The PDK used here is ASAP7 with modified .lib files: the timing, capacitance and power values were changed, while the .lef, .gds and wire RC files are unchanged. All results below are for the modified .lib, and differ from what the original PDK gives.

===== src/rtl/id_stage_pkg.sv =====
// Shared widths, instruction field positions and write-request type for the ID stage.
// Optional feature macro used by the design: ID_BYPASS_EN (write-through forwarding).
package id_stage_pkg;

    localparam int DATA_W     = 16;
    localparam int REG_N      = 8;
    localparam int REG_ADDR_W = 3;
    localparam int IMM_W      = 6;

    // Instruction field positions (16-bit instruction word)
    localparam int RS_MSB    = 11;
    localparam int RS_LSB    = 9;
    localparam int RT_MSB    = 8;
    localparam int RT_LSB    = 6;
    localparam int RD_MSB    = 5;
    localparam int RD_LSB    = 3;
    localparam int FUNCT_MSB = 2;
    localparam int FUNCT_LSB = 0;
    localparam int IMM_MSB   = 5;
    localparam int IMM_LSB   = 0;

    typedef enum logic {
        DST_RT = 1'b0,
        DST_RD = 1'b1
    } reg_dst_e;

    typedef struct packed {
        logic                  we;
        logic [REG_ADDR_W-1:0] addr;
        logic [DATA_W-1:0]     data;
    } wr_req_t;

    function automatic logic [DATA_W-1:0] sign_extend(input logic [IMM_W-1:0] imm);
        return {{(DATA_W-IMM_W){imm[IMM_W-1]}}, imm};
    endfunction

endpackage


===== src/rtl/id_regfile.sv =====
// 8x16 register file: synchronous active-low reset, one write port, two async read ports.
// r0 reads as zero and ignores writes; ID_BYPASS_EN adds same-cycle write-through forwarding.
module id_regfile
    import id_stage_pkg::*;
(
    input  logic                  i_clk,
    input  logic                  i_rst_n,
    input  wr_req_t               i_wr,
    input  logic [REG_ADDR_W-1:0] i_raddr1,
    input  logic [REG_ADDR_W-1:0] i_raddr2,
    output logic [DATA_W-1:0]     o_rdata1,
    output logic [DATA_W-1:0]     o_rdata2
);

    logic [DATA_W-1:0] r_regs [0:REG_N-1];
    logic              w_wr_hit;
    logic              w_fwd1;
    logic              w_fwd2;
    logic [DATA_W-1:0] w_stored1;
    logic [DATA_W-1:0] w_stored2;

    // Address 0 is never written, so a write there cannot disturb anything.
    assign w_wr_hit = i_wr.we && (i_wr.addr != '0);

    always_ff @(posedge i_clk) begin
        if (!i_rst_n) begin
            for (int i = 0; i < REG_N; i++) begin
                r_regs[i] <= '0;
            end
        end else if (w_wr_hit) begin
            r_regs[i_wr.addr] <= i_wr.data;
        end
    end

    assign w_stored1 = (i_raddr1 == '0) ? '0 : r_regs[i_raddr1];
    assign w_stored2 = (i_raddr2 == '0) ? '0 : r_regs[i_raddr2];

`ifdef ID_BYPASS_EN
    // Forward only writes that will actually land at the coming edge.
    assign w_fwd1 = w_wr_hit && i_rst_n && (i_wr.addr == i_raddr1);
    assign w_fwd2 = w_wr_hit && i_rst_n && (i_wr.addr == i_raddr2);
`else
    assign w_fwd1 = 1'b0;
    assign w_fwd2 = 1'b0;
`endif

    assign o_rdata1 = w_fwd1 ? i_wr.data : w_stored1;
    assign o_rdata2 = w_fwd2 ? i_wr.data : w_stored2;

endmodule


===== src/rtl/id_stage.sv =====
// Instruction-decode stage: register file, RegDst write-address mux and immediate sign extender.
// Build option: define ID_BYPASS_EN for same-cycle write-through forwarding on both read ports.
module id_stage
    import id_stage_pkg::*;
(
    input  logic                  clock,
    input  logic                  reset_n,
    input  logic [REG_ADDR_W-1:0] rs,
    input  logic [REG_ADDR_W-1:0] rt,
    input  logic [REG_ADDR_W-1:0] rd,
    input  logic [2:0]            funct,
    input  logic [IMM_W-1:0]      signalToExtend,
    input  logic [DATA_W-1:0]     dataToWrite,
    input  logic                  RegWrite,
    input  logic                  RegDst,
    output logic [DATA_W-1:0]     readData1,
    output logic [DATA_W-1:0]     readData2,
    output logic [DATA_W-1:0]     extendedSignal
);

    wr_req_t w_wr;
    logic    w_unused_funct;

    // funct travels with the instruction to EX; nothing here decodes it.
    assign w_unused_funct = ^funct;

    always_comb begin
        w_wr      = '0;
        w_wr.we   = RegWrite;
        w_wr.addr = (reg_dst_e'(RegDst) == DST_RD) ? rd : rt;
        w_wr.data = dataToWrite;
    end

    id_regfile u_regfile (
        .i_clk    (clock),
        .i_rst_n  (reset_n),
        .i_wr     (w_wr),
        .i_raddr1 (rs),
        .i_raddr2 (rt),
        .o_rdata1 (readData1),
        .o_rdata2 (readData2)
    );

    assign extendedSignal = sign_extend(signalToExtend);

endmodule


===== config.mk =====
export PLATFORM = asap7
export DESIGN_NAME = id_stage
export DESIGN_NICKNAME = d
export VERILOG_FILES = /design/src/rtl/id_stage_pkg.sv /design/src/rtl/id_regfile.sv /design/src/rtl/id_stage.sv
export SDC_FILE = /design/constraint.sdc
export NUM_CORES = 1
export LEC_CHECK = 0
export BUFFER_PORTS_ARGS = -buffer_cell BUFx2_ASAP7_75t_R
export CAP_MARGIN = 20
export CORE_ASPECT_RATIO = 0.75
export CORE_MARGIN = 1
export CORE_UTILIZATION = 28
export CORNER = TC
export CTS_CLUSTER_DIAMETER = 50
export DETAILED_ROUTE_END_ITERATION = 8
export HOLD_SLACK_MARGIN = 15.0
export PLACE_DENSITY_LB_ADDON = 0.08
export REMOVE_ABC_BUFFERS = 1
export SKIP_CTS_REPAIR_TIMING = 1
export SLEW_MARGIN = 20
export SYNTH_ARGS = -nofsm -noshare
export SYNTH_HDL_FRONTEND = slang
export SYNTH_SLANG_ARGS = --single-unit
export TC_NLDM_LIB_FILES = /design/modified/asap7sc7p5t_AO_RVT_TT_nldm_211120.lib /design/modified/asap7sc7p5t_INVBUF_RVT_TT_nldm_220122.lib /design/modified/asap7sc7p5t_OA_RVT_TT_nldm_211120.lib /design/modified/asap7sc7p5t_SIMPLE_RVT_TT_nldm_211120.lib /design/modified/asap7sc7p5t_SEQ_RVT_TT_nldm_220123.lib

===== constraint.sdc =====
# times in ps, capacitances in fF
create_clock -name clock -period 239 [get_ports clock]
set_input_delay 0 -clock clock [delete_from_list [all_inputs] [get_ports clock]]
set_output_delay 0 -clock clock [all_outputs]
set_load 1 [all_outputs]

===== asap7_excerpts/config.mk =====
# Some lines of asap7/config.mk
# The design's config.mk overrides what is set with ?=.
export DONT_USE_CELLS          = *x1p*_ASAP7* *xp*_ASAP7*
export DONT_USE_CELLS          += SDF* ICG*
export PLACE_DENSITY ?= 0.60
export MIN_ROUTING_LAYER       ?= M2
export MIN_CLK_ROUTING_LAYER   ?= M4
export MAX_ROUTING_LAYER       ?= M7

===== asap7_excerpts/tech.lef =====
# Some lines of asap7/lef/asap7_tech_1x_201209.lef
LAYER M1
  TYPE ROUTING ;
  DIRECTION VERTICAL ;
  PITCH 0.036 ;
  WIDTH 0.018 ;
END M1
LAYER M2
  TYPE ROUTING ;
  DIRECTION HORIZONTAL ;
  WIDTH 0.018 ;
  PITCH 0.045 0.036 ;
END M2
LAYER M3
  TYPE ROUTING ;
  DIRECTION VERTICAL ;
  PITCH 0.036 ;
  WIDTH 0.018 ;
END M3
LAYER M4
  TYPE ROUTING ;
  DIRECTION HORIZONTAL ;
  PITCH 0.048 ;
  WIDTH 0.024 ;
END M4
LAYER M5
  TYPE ROUTING ;
  DIRECTION VERTICAL ;
  PITCH 0.048 ;
  WIDTH 0.024 ;
END M5
LAYER M6
  TYPE ROUTING ;
  DIRECTION HORIZONTAL ;
  PITCH 0.064 ;
  WIDTH 0.032 ;
END M6
LAYER M7
  TYPE ROUTING ;
  DIRECTION VERTICAL ;
  PITCH 0.064 ;
  WIDTH 0.032 ;
  TYPE ROUTING ;
  DIRECTION VERTICAL ;
END M7
# Some lines of asap7/lef/asap7sc7p5t_28_R_1x_220121a.lef
SITE asap7sc7p5t
  CLASS CORE ;
  SIZE 0.054 BY 0.270 ;
END asap7sc7p5t

===== asap7_excerpts/setRC.tcl =====
# Some lines of asap7/setRC.tcl
# Resistance in kohm and capacitance in fF, per um of wire. Final timing uses extracted values instead.
set_layer_rc -layer M2 -resistance 4.62311E-02 -capacitance 1.84542E-01
set_layer_rc -layer M3 -resistance 3.63251E-02 -capacitance 1.53955E-01
set_layer_rc -layer M4 -resistance 2.03083E-02 -capacitance 1.89434E-01
set_layer_rc -layer M5 -resistance 1.93005E-02 -capacitance 1.71593E-01
set_layer_rc -layer M6 -resistance 1.18619E-02 -capacitance 1.76146E-01
set_layer_rc -layer M7 -resistance 1.25311E-02 -capacitance 1.47030E-01
set_wire_rc -signal -resistance 3.23151E-02 -capacitance 1.73323E-01
set_wire_rc -clock -resistance 5.13971E-02 -capacitance 1.44549E-01

===== asap7_excerpts/modified/cells.lib =====
/* modified .lib (not the original values) */
/* An excerpt, not the whole library; the values are the modified ones that the flow read. Cells:
   for some kinds of gate, the type with the most total area after synthesis of run 1. Some cells of
   the worst setup path after layout of run 1 are included. Delay tables are given for some arcs of
   that path, cut to the rows and columns near its slews and loads. Of an arc's conditions, only
   those that set its delay on the path are kept. Further tables are examples, with their first few
   index points only. All files have the units and conditions of the first. Other cells, attributes
   and tables are omitted. */
/* /design/modified/asap7sc7p5t_AO_RVT_TT_nldm_211120.lib (modified) */
library (asap7sc7p5t_AO_RVT_TT_nldm_211120) {
  delay_model : table_lookup;
  capacitive_load_unit (1,ff);
  leakage_power_unit : "1pW";
  time_unit : "1ps";
  voltage_unit : "1V";
  nom_voltage : 0.7;
  lu_table_template (delay_template_7x7_x1) {
    variable_1 : input_net_transition;
    variable_2 : total_output_net_capacitance;
  }
  cell (AO21x1_ASAP7_75t_R) {
    area : 0.08748;
    leakage_power () {
      value : 282.706;
    }
    pin (Y) {
      direction : output;
      function : "(A1 * A2) + (B)";
      timing () {
        related_pin : "A1";
        timing_sense : positive_unate;
        timing_type : combinational;
        cell_rise (delay_template_7x7_x1) {
          index_1 ("5, 10, 20");
          index_2 ("0.72, 1.44");
          values ( \
            "22.2136, 26.5736", \
            "23.6896, 28.0475", \
            "26.4009, 30.7634" \
          );
        }
      }
    }
    pin (A1) {
      direction : input;
      capacitance : 0.578266;
    }
    pin (A2) {
      direction : input;
      capacitance : 0.592821;
    }
    pin (B) {
      direction : input;
      capacitance : 0.593566;
    }
  }
}
/* /design/modified/asap7sc7p5t_INVBUF_RVT_TT_nldm_220122.lib (modified) */
library (asap7sc7p5t_INVBUF_RVT_TT_nldm_211120) {
  lu_table_template (delay_template_7x7_x1) {
    variable_1 : input_net_transition;
    variable_2 : total_output_net_capacitance;
  }
  cell (BUFx2_ASAP7_75t_R) {
    area : 0.0729;
    leakage_power () {
      value : 234.653;
    }
    pin (Y) {
      direction : output;
      function : "A";
    }
    pin (A) {
      direction : input;
      capacitance : 0.742648;
    }
  }
  cell (BUFx3_ASAP7_75t_R) {
    area : 0.08748;
    pin (Y) {
      direction : output;
      function : "A";
      timing () {
        related_pin : "A";
        timing_sense : positive_unate;
        timing_type : combinational;
        cell_fall (delay_template_7x7_x1) {
          index_1 ("5, 10, 20");
          index_2 ("1.44, 2.88");
          values ( \
            "16.4731, 18.678", \
            "18.1496, 20.3607", \
            "21.8023, 23.994" \
          );
        }
      }
    }
    pin (A) {
      direction : input;
      capacitance : 0.87513;
    }
  }
  cell (INVx1_ASAP7_75t_R) {
    area : 0.04374;
    leakage_power () {
      value : 77.7614;
    }
    pin (Y) {
      direction : output;
      function : "!A";
      timing () {
        related_pin : "A";
        timing_sense : negative_unate;
        timing_type : combinational;
        cell_rise (delay_template_7x7_x1) {
          index_1 ("5, 10");
          index_2 ("0.72, 1.44, 2.88");
          values ( \
            "5.66386, 8.06982, 12.7719", \
            "7.13348, 9.52504, 14.1966" \
          );
        }
      }
    }
    pin (A) {
      direction : input;
      capacitance : 0.880298;
    }
  }
}
/* /design/modified/asap7sc7p5t_OA_RVT_TT_nldm_211120.lib (modified) */
library (asap7sc7p5t_OA_RVT_TT_nldm_211120) {
  lu_table_template (delay_template_7x7_x1) {
    variable_1 : input_net_transition;
    variable_2 : total_output_net_capacitance;
  }
  power_lut_template (power_template_7x7_x1) {
    variable_1 : input_transition_time;
    variable_2 : total_output_net_capacitance;
  }
  cell (OA211x2_ASAP7_75t_R) {
    area : 0.11664;
    leakage_power () {
      value : 256.683;
    }
    pin (Y) {
      direction : output;
      function : "(A1 * B * C) + (A2 * B * C)";
      timing () {
        related_pin : "C";
        timing_sense : positive_unate;
        timing_type : combinational;
        when : "(A1 * A2 * B)";
        cell_fall (delay_template_7x7_x1) {
          index_1 ("5, 10, 20");
          index_2 ("1.44, 2.88");
          values ( \
            "31.825, 35.3122", \
            "33.2372, 36.7447", \
            "36.2094, 39.7132" \
          );
        }
      }
      internal_power () {
        related_pin : "C";
        when : "(!A1 * A2 * B)";
        rise_power (power_template_7x7_x1) {
          index_1 ("5, 10");
          index_2 ("1.44, 2.88");
          values ( \
            "0.107646, 0.111182", \
            "0.106519, 0.110134" \
          );
        }
      }
    }
    pin (A1) {
      direction : input;
      capacitance : 0.522258;
    }
    pin (A2) {
      direction : input;
      capacitance : 0.553092;
    }
    pin (B) {
      direction : input;
      capacitance : 0.421379;
    }
    pin (C) {
      direction : input;
      capacitance : 0.432766;
    }
  }
}
/* /design/modified/asap7sc7p5t_SIMPLE_RVT_TT_nldm_211120.lib (modified) */
library (asap7sc7p5t_SIMPLE_RVT_TT_nldm_211120) {
  lu_table_template (delay_template_7x7_x1) {
    variable_1 : input_net_transition;
    variable_2 : total_output_net_capacitance;
  }
  power_lut_template (power_template_7x7_x1) {
    variable_1 : input_transition_time;
    variable_2 : total_output_net_capacitance;
  }
  cell (AND3x1_ASAP7_75t_R) {
    area : 0.08748;
    leakage_power () {
      value : 175.322;
    }
    pin (Y) {
      direction : output;
      function : "(A * B * C)";
      timing () {
        related_pin : "A";
        timing_sense : positive_unate;
        timing_type : combinational;
        cell_rise (delay_template_7x7_x1) {
          index_1 ("5, 10, 20");
          index_2 ("0.72, 1.44, 2.88");
          values ( \
            "24.5316, 28.7679, 36.0127", \
            "25.9829, 30.2721, 37.4338", \
            "29.1929, 33.3589, 40.591" \
          );
        }
      }
    }
    pin (A) {
      direction : input;
      capacitance : 0.861042;
    }
    pin (B) {
      direction : input;
      capacitance : 0.807402;
    }
    pin (C) {
      direction : input;
      capacitance : 0.806343;
    }
  }
  cell (NAND2x1_ASAP7_75t_R) {
    area : 0.08748;
    leakage_power () {
      value : 142.327;
    }
    pin (Y) {
      direction : output;
      function : "(!A) + (!B)";
      timing () {
        related_pin : "A";
        timing_sense : negative_unate;
        timing_type : combinational;
        cell_fall (delay_template_7x7_x1) {
          index_1 ("40, 80, 160");
          index_2 ("0.72, 1.44, 2.88");
          values ( \
            "13.7513, 16.9615, 22.3674", \
            "16.9366, 21.3334, 28.2518", \
            "19.8577, 26.091, 35.7969" \
          );
        }
      }
      internal_power () {
        related_pin : "B";
        rise_power (power_template_7x7_x1) {
          index_1 ("5, 10");
          index_2 ("0.72, 1.44, 2.88");
          values ( \
            "0.118276, 0.122981, 0.126792", \
            "0.113623, 0.117309, 0.121573" \
          );
        }
      }
    }
    pin (A) {
      direction : input;
      capacitance : 1.39616;
    }
    pin (B) {
      direction : input;
      capacitance : 1.39637;
    }
  }
  cell (OR3x1_ASAP7_75t_R) {
    area : 0.08748;
    leakage_power () {
      value : 241.039;
    }
    pin (Y) {
      direction : output;
      function : "(A) + (B) + (C)";
      timing () {
        related_pin : "C";
        timing_sense : positive_unate;
        timing_type : combinational;
        cell_fall (delay_template_7x7_x1) {
          index_1 ("10, 20");
          index_2 ("0.72, 1.44");
          values ( \
            "44.1925, 49.6596", \
            "47.367, 52.8265" \
          );
        }
      }
    }
    pin (A) {
      direction : input;
      capacitance : 0.715726;
    }
    pin (B) {
      direction : input;
      capacitance : 0.669205;
    }
    pin (C) {
      direction : input;
      capacitance : 0.669551;
    }
  }
}
/* /design/modified/asap7sc7p5t_SEQ_RVT_TT_nldm_220123.lib (modified) */
library (asap7sc7p5t_SEQ_RVT_TT_nldm_220123) {
  lu_table_template (delay_template_7x7) {
    variable_1 : input_net_transition;
    variable_2 : total_output_net_capacitance;
  }
  power_lut_template (passive_power_template_7x1) {
    variable_1 : input_transition_time;
  }
  cell (DFFHQNx1_ASAP7_75t_R) {
    area : 0.2916;
    leakage_power () {
      value : 597.316;
    }
    pin (QN) {
      direction : output;
      function : "IQN";
      timing () {
        related_pin : "CLK";
        timing_sense : non_unate;
        timing_type : rising_edge;
        cell_rise (delay_template_7x7) {
          index_1 ("10, 20, 40");
          index_2 ("2.88, 5.76");
          values ( \
            "79.8561, 97.1537", \
            "84.0926, 101.392", \
            "91.1239, 108.417" \
          );
        }
      }
    }
    pin (CLK) {
      direction : input;
      capacitance : 0.707357;
      internal_power () {
        when : "(!D * !QN)";
        fall_power (passive_power_template_7x1) {
          index_1 ("5, 10, 20");
          values ( \
            "0.321349, 0.319427, 0.316123" \
          );
        }
      }
    }
    pin (D) {
      direction : input;
      capacitance : 0.832645;
    }
    ff (IQN,IQNN) {
      clocked_on : "CLK";
      next_state : "!D";
    }
  }
}

# results with the modified .lib
Yosys cells after proc, flatten, opt, wreduce, memory -nomap -nowiden --
Memory sizes are Yosys's and may differ from the RTL's. Index checks and enable logic that the tools add are counted.
Storage, ports and cells: memories 1, output and inout bits 48, logic and storage cells 16, register bits after elaboration 0, bits in writable memories 128, input bits 38
Memory list:
- u_regfile.r_regs | depth 8, width 16, read ports 2, clocked after Yosys merged registers in 0, wr ports 8, line id_regfile.sv:15 | logic [DATA_W-1:0] r_regs [0:REG_N-1];
Cells by class: muxes and demuxes 10, reduce and logical (&&, ||, !) cells 5
Operators with widths (count):
- 2-to-1 mux 16 bit | 3
- OR reduction 16 bit | 1
- zero test 3 bit | 2
- 2-to-1 mux 3 bit | 2
- 2-to-1 mux 1 bit | 5
- nonzero test 3 bit | 1
- logical AND 1 bit | 1

Depth between registers and ports, before layout --
Gate-level depths: netlist of run 1.
word-level depth 8, depth in mapped cells 8, depth with buffers taken out 5

Hierarchy --
A second synthesis of run 1 with hierarchy kept.
Second synthesis, totals: cell total of the unflattened synthesis 880, area total of the unflattened synthesis 108.971 µm²
Modules (own cells, without submodules):
- id_regfile | instances 1, area an instance 107.192 µm², cells an instance 857, sequential area each 32.659 µm²
- id_stage | instances 1, area an instance 1.779 µm², cells an instance 23, sequential area each 0.000 µm²

Least setup slack after synthesis of run 1 --
No wires, ideal clock.
path type input to register, from input port rt[0], to memory u_regfile.r_regs[6][10], setup time 27.4 ps, stages 8, setup slack -6.4 ps, buffers on the path 3, data required time 211.6 ps, data arrival time 218.0 ps, cells stage by stage BUFx2 > INVx1 > OA211x2 > BUFx2 > NAND2x2 > BUFx3 > AND3x1 > AO21x1
RTL lines:
- from (decl) | line id_stage.sv:9 | input logic [REG_ADDR_W-1:0] rt,
- to (decl) | line id_regfile.sv:15

The excerpt's cells in the synthesized netlist of run 1 --
Instances and area:
- DFFHQNx1 | count 112, total area 32.659 µm²
- OA211x2 | count 97, total area 11.314 µm²
- NAND2x1 | count 103, total area 9.010 µm²
- AO21x1 | count 86, total area 7.523 µm²
- OR3x1 | count 81, total area 7.086 µm²
- AND3x1 | count 65, total area 5.686 µm²
- BUFx2 | count 74, total area 5.395 µm²
- INVx1 | count 103, total area 4.505 µm²
- BUFx3 | count 5, total area 0.437 µm²
- types not in the excerpt (16) | count 118, total area 13.093 µm²
- all cells | count 844, total area 96.709 µm²

Worst setup path after layout of run 1, arc by arc --
With extracted wires. A load is pins plus wire; the timer also models wire resistance, so a delay can differ from the table's value at that load.
Start of the path: path type register to output, clock arrival at the launching flip-flop 64.7 ps
Arc by arc:
- DFFHQNx1 | arc CLK->QN, edges rise->rise, wire delay to the input 0.0 ps, input transition 28.1 ps, fanout 3, load 4.70 fF, arc delay 97.3 ps, output arrival 162.0 ps
- NAND2x1 | arc A->Y, edges rise->fall, wire delay to the input 1.2 ps, input transition 71.0 ps, fanout 1, load 0.47 fF, arc delay 14.8 ps, output arrival 178.0 ps
- OA211x2 | arc C->Y, edges fall->fall, wire delay to the input 0.0 ps, input transition 17.1 ps, fanout 1, load 0.72 fF, arc delay 33.6 ps, output arrival 211.6 ps
- OR3x1 | arc C->Y, edges fall->fall, wire delay to the input 0.1 ps, input transition 12.0 ps, fanout 1, load 0.73 fF, arc delay 44.9 ps, output arrival 256.5 ps
- OA21x2 | arc B->Y, edges fall->fall, wire delay to the input 0.1 ps, input transition 22.3 ps, fanout 1, load 1.48 fF, arc delay 19.8 ps, output arrival 276.4 ps
- BUFx3 | arc A->Y, edges fall->fall, wire delay to the input 0.3 ps, input transition 9.9 ps, fanout 1, load 1.35 fF, arc delay 18.0 ps, output arrival 294.6 ps
At the end point: data arrival time 294.7 ps, data required time 239.0 ps, setup slack -55.7 ps

# results with the modified .lib
==> impl_metrics.env, run 1 <==
export IMPL_grt_pass1_vias=7081
export IMPL_ys_seq_elements=112
export IMPL_start_kind="register"
export IMPL_largest_register_ff_count=112
export IMPL_synth_simple_gate_area_share_pct=24.2
export IMPL_fmax_mhz=3390
export IMPL_dr_pass1_iters=4
export IMPL_numCtsBuffers=9
export IMPL_layout_common_cells="BUFx2, DFFHQNx1, INVx1, NAND2x1, OA211x2"
export IMPL_status="complete, but fails checks"
export IMPL_synth_compound_area_share_pct=30.6
export IMPL_r2r_start="u_regfile.r_regs[7][3]$_SDFFCE_PN0P_"
export IMPL_r2r_cells=3
export IMPL_rsz0062_at_grt="true"
export IMPL_fin_skew_ps=0
export IMPL_clk_latency_ps=64
export IMPL_path_max_fanout=3
export IMPL_worst_pin_slew_ps=164
export IMPL_r2r_setup_slack_ps=37
export IMPL_violations="setup timing"
export IMPL_path_cells="NAND2x1 > OA211x2 > OR3x1 > OA21x2 > BUFx3"
export IMPL_cp_top_family="flip-flops"
export IMPL_cts_sinks=112
export IMPL_route_vias_total=8509
export IMPL_design_die_area_sq_um=424
export IMPL_holdWs_ps=14.9
export IMPL_dpl_cell_area_sq_um=106
export IMPL_fin_nets=1019
export IMPL_synth_fa_ha_area_share_pct=0
export IMPL_setup_viol=32
export IMPL_criticalPathCategory="reg -> out"
export IMPL_row_count=59
export IMPL_crit_path_end_kind="primary output"
export IMPL_drt_iter0_markers=281
export IMPL_worstHoldEndpoint="extendedSignal[1]"
export IMPL_drive_gt1_share_pct=38.8
export IMPL_hold_path_startpoint="signalToExtend[1]"
export IMPL_slew_viol_final=0
export IMPL_ys_seq_area_share_pct=33.8
export IMPL_synth_xor_area_share_pct=0
export IMPL_avgSynthCellArea_sq_um=0.115
export IMPL_period_needed_ps=295
export IMPL_post_drt_wl_per_cell_microns=2.86
export IMPL_r2r_end="u_regfile.r_regs[7][3]$_SDFFCE_PN0P_"
export IMPL_setup_ws_ps=-55.7
export IMPL_die_w_microns=23.5
export IMPL_grt_pass1_wl_microns=4410
export IMPL_syn_to_final_growth_pct=19.1
export IMPL_wl_microns=3160
export IMPL_post_route_drc_count=0
export IMPL_path_clk_slew_ps=28
export IMPL_max_slew_margin_pct=48.7
export IMPL_critPathBufInv=1
export IMPL_synth_comb_area_leader="compound AO/OA/AOI/OAI gates"
export IMPL_hold_path_class="in -> out"
export IMPL_top_regs="u_regfile.r_regs x112"
export IMPL_place_congestion=0.552
export IMPL_ctsLongestPathBuffers=2
export IMPL_max_stage_delay_ps=97
export IMPL_ios=86
export IMPL_portBuffers=60
export IMPL_design_core_area_sq_um=341
export IMPL_ant_nets=0
export IMPL_hold_depth=1
export IMPL_synth_distinct_cells=25
export IMPL_power_density_nw_per_um2=8880
export IMPL_netlist_area_sq_um=96.7
export IMPL_cts_root_buf="BUFx8"
export IMPL_stdcell_area_sq_um=115
export IMPL_p_leak_nw=225
export IMPL_maxCapViolations=0
export IMPL_die_height_microns=18.1
export IMPL_synth_warnings=1
export IMPL_antenna_cells=0
export IMPL_cts_tree="done"
export IMPL_syn_instance_count=844
export IMPL_critPathSlowestCell="DFFHQNx1"
export IMPL_htree_levels=3
export IMPL_dpl_hpwl_microns=2040
export IMPL_hold_viol_final=0
export IMPL_peakVddDrop_mv=5.02
export IMPL_start_util_pct=28.4
export IMPL_fin_crit_sh_pct=123
export IMPL_regMostFlops="u_regfile.r_regs"
export IMPL_critical_path_required_ps=239
export IMPL_grt_use_total_pct=8.71
export IMPL_grt_max_degree=58
export IMPL_critPathArrivalTime_ps=295
export IMPL_avgViaCountPerCell=7.71
export IMPL_overflow=0
export IMPL_final_util_pct=33.8
export IMPL_totalPowerFinal_mw=1.02
cell type report:
type                       instances  area [sq um]
tap                              118          3.44
sequential                       112          32.7
inverter                         105          4.65
timing repair buffer             209          18.8
clock buffer                       9          1.57
multi-input combinational        544          52.9
fill                            1677           226
clock inverter                     7          1.08
stage by stage:
| stage | TNS (ps) | setup WS (ps) | std cells |
|---|---|---|---|
| floorplan | -304 | -20.1 | 761 |
| global placement | -1689 | -24.6 | 1002 |
| detailed placement | -1832 | -24.9 | 1002 |
| CTS | -1674 | -59.0 | 1018 |
| global route | -1849 | -65.3 | 1104 |
| finish | -1535 | -55.7 | 1104 |
power by group:
group	total (mW)	switching [mW]	internal, mW
Sequential	0.333	0.0123	0.320
Clock	0.430	0.297	0.133
Combinational	0.260	0.155	0.105
Total	1.02	0.464	0.558
metal layers:
metal	up-vias	global-route usage, %	wire (microns)
M1	3154	-	-
M6	0	0.229	0
M2	4709	22.0	1420
M5	0	1.48	50
M7	-	0	0
M4	69	2.64	273
M3	577	16.3	1410
how the worst max path moves through the flow:
| stage | from | depth (start not counted) | slack [ps] | end |
|---|---|---|---|---|
| 4_1_cts | u_regfile.r_regs[7][3]$_SDFFCE_PN0P_ | 5 | -59 | readData1[3] |
| 5_1_grt | u_regfile.r_regs[7][3]$_SDFFCE_PN0P_ | 5 | -65 | readData1[3] |
| 3_5_place_dp | RegDst | 6 | -25 | u_regfile.r_regs[3][3]$_SDFFCE_PN0P_ |
| 2_1_floorplan | rt[2] | 5 | -20 | u_regfile.r_regs[5][10]$_SDFFCE_PN0P_ |
| 6_report | u_regfile.r_regs[7][3]$_SDFFCE_PN0P_ | 5 | -56 | readData1[3] |
| 3_3_place_gp | RegDst | 8 | -25 | u_regfile.r_regs[6][7]$_SDFFCE_PN0P_ |
kinds of logic after synthesis:
| group | Yosys count |
|---|---|
| AND/OR/NAND/NOR | 265 |
| AO/OA/AOI/OAI | 279 |
| flip-flops | 112 |
| buffers and inverters | 188 |
Yosys cell counts, drive strengths merged:
cell,n,area (sq um)
AND3,67,5.89
OA21,32,3.27
NAND2,105,9.30
INV,105,4.65
OR3,83,7.29
AO21,96,8.54
AO32,2,0.233
DFFHQN,112,32.7
OAI21,50,5.83
AO211,1,0.233
OR2,1,0.0875
OA211,97,11.3
AND2,9,0.787
BUF,83,6.47
AO221,1,0.146
Note: power is estimated with default switching activity, not from simulation.
==> run 2, diff against run 1 <==
- CELL_PAD_IN_SITES_DETAIL_PLACEMENT: default -> 1
- CELL_PAD_IN_SITES_GLOBAL_PLACEMENT: default -> 1
- GPL_TIMING_DRIVEN: default -> 0
# results with the modified .lib
==> impl_metrics.env, run 2 (synthesis gave the netlist of run 1 again) <==
export IMPL_status="complete, but fails checks"
export IMPL_violations="setup timing"
export IMPL_largest_register_ff_count=112
export IMPL_setup_viol=44
export IMPL_grt_max_degree=46
export IMPL_max_stage_delay_ps=93
export IMPL_numCtsBuffers=9
export IMPL_final_common_cell="DFFHQNx1"
export IMPL_drive_gt1_share_pct=37.8
export IMPL_ant_nets=0
export IMPL_holdWs_ps=14.9
export IMPL_grt_pass1_vias=7339
export IMPL_drt_iter0_markers=238
export IMPL_critPathSlowestCell="DFFHQNx1"
export IMPL_syn_to_final_growth_pct=18.5
export IMPL_route_vias_total=8439
export IMPL_wl_m3_microns=1720
export IMPL_die_height_microns=18.1
export IMPL_design_core_area_sq_um=341
export IMPL_overflow=0
export IMPL_wl_microns=3450
export IMPL_path_max_fanout=3
export IMPL_stdcell_count=1070
export IMPL_ios=86
export IMPL_htree_levels=3
export IMPL_start_util_pct=28.4
export IMPL_fin_crit_sh_pct=122
export IMPL_maxCapViolations=0
export IMPL_criticalPathCategory="reg -> out"
export IMPL_peakVddDrop_mv=4.42
export IMPL_crit_end="readData1[7]"
export IMPL_dp_slack_ps=-144
export IMPL_hold_viol_final=0
export IMPL_grt_use_total_pct=8.86
export IMPL_row_count=59
export IMPL_r2r_cells=2
export IMPL_ctsLongestPathBuffers=2
export IMPL_cts_sinks=112
export IMPL_layout_common_cells="DFFHQNx1, NAND2x1, BUFx2"
export IMPL_antenna_cells=0
export IMPL_place_congestion=0.515
export IMPL_place_inst=948
export IMPL_critPathBufInv=1
export IMPL_dr_pass1_iters=4
export IMPL_portBuffers=60
export IMPL_fin_nets=987
export IMPL_path_depth=5
export IMPL_final_util_pct=33.6
export IMPL_fmax_mhz=3430
export IMPL_hold_path_class="in -> out"
export IMPL_max_slew_margin_pct=46.8
export IMPL_period_needed_ps=292
export IMPL_totalPowerFinal_mw=1.00
export IMPL_path_clk_slew_ps=24
export IMPL_rsz0062_at_grt="true"
export IMPL_power_density_nw_per_um2=8760
export IMPL_top_regs="u_regfile.r_regs x112"
export IMPL_critical_path_required_ps=239
export IMPL_cp_top_family="flip-flops"
export IMPL_die_w_microns=23.5
export IMPL_path_cells="NAND2x1 > OA211x2 > OR3x1 > OA21x2 > BUFx3"
export IMPL_wl_m2_microns=1450
export IMPL_setup_ws_ps=-52.8
export IMPL_wl_m4_microns=230
export IMPL_fin_skew_ps=0
export IMPL_worst_pin_slew_ps=170
export IMPL_r2r_start="u_regfile.r_regs[7][9]$_SDFFCE_PN0P_"
export IMPL_crit_path_end_kind="primary output"
export IMPL_clk_latency_ps=64
export IMPL_worstSetupStartpoint="u_regfile.r_regs[5][7]$_SDFFCE_PN0P_"
export IMPL_cts_root_buf="BUFx8"
export IMPL_critPathArrivalTime_ps=292
export IMPL_avgViaCountPerCell=7.89
export IMPL_slew_viol_final=0
export IMPL_p_leak_nw=222
export IMPL_regMostFlops="u_regfile.r_regs"
export IMPL_design_die_area_sq_um=424
export IMPL_post_drt_wl_per_cell_microns=3.22
export IMPL_start_kind="register"
export IMPL_r2r_setup_slack_ps=58
export IMPL_r2r_end="u_regfile.r_regs[7][9]$_SDFFCE_PN0P_"
export IMPL_grt_pass1_wl_microns=4440
export IMPL_dpl_hpwl_microns=1890
export IMPL_post_route_drc_count=0
export IMPL_cts_tree="done"
-- run 2: cell count changes in the layout (fill, tap and decap cells not counted), sizes merged --
cell	before	now
INV	110	106
BUF	218	187
AND3	67	70
CKINVDC	2	0
-- run 2: per-stage QoR --
stage	cell area [sq um]	setup TNS (ps)
final	115	-1471
after global routing	115	-1797
after CTS	103	-10669
after detailed placement	101	-18411
after global placement	98.1	-40549
after floorplan	90.2	-304
-- run 2: how the worst min path moves through the flow --
stage                 startpoint                                   end  slack [ps]  cells after the start
6_report       signalToExtend[1]                     extendedSignal[1]          15                      1
5_1_grt        signalToExtend[1]                     extendedSignal[1]          15                      1
2_1_floorplan  signalToExtend[0]                     extendedSignal[0]           0                      0
3_3_place_gp   signalToExtend[1]                     extendedSignal[1]        0.05                      0
4_1_cts           dataToWrite[7]  u_regfile.r_regs[1][7]$_SDFFCE_PN0P_         -39                      3
3_5_place_dp   signalToExtend[1]                     extendedSignal[1]        0.05                      0
-- run 2: metal layers --
metal | share of wire, % | GRT usage (%)
M4 | 6.7 | 2.72
M7 | 0 | 0
M2 | 42 | 19.3
M5 | 1.5 | 1.56
M6 | 0 | 0.229
M3 | 50 | 19.2
-- run 2: layout make-up --
| class | count | area [sq um] |
|---|---|---|
| fill | 1987 | 226 |
| multi-input combinational | 547 | 54.2 |
| sequential | 112 | 32.7 |
| timing repair buffer | 174 | 17.5 |
| inverter | 105 | 4.75 |
| tap | 118 | 3.44 |
| clock buffer | 13 | 1.91 |
| clock inverter | 1 | 0.0729 |
-- run 2: report_power, final --
group	switching (mW)	leakage (nW)	internal, mW
registers	0.0119	64.0	0.320
clock network	0.253	4.40	0.142
logic	0.165	154	0.111
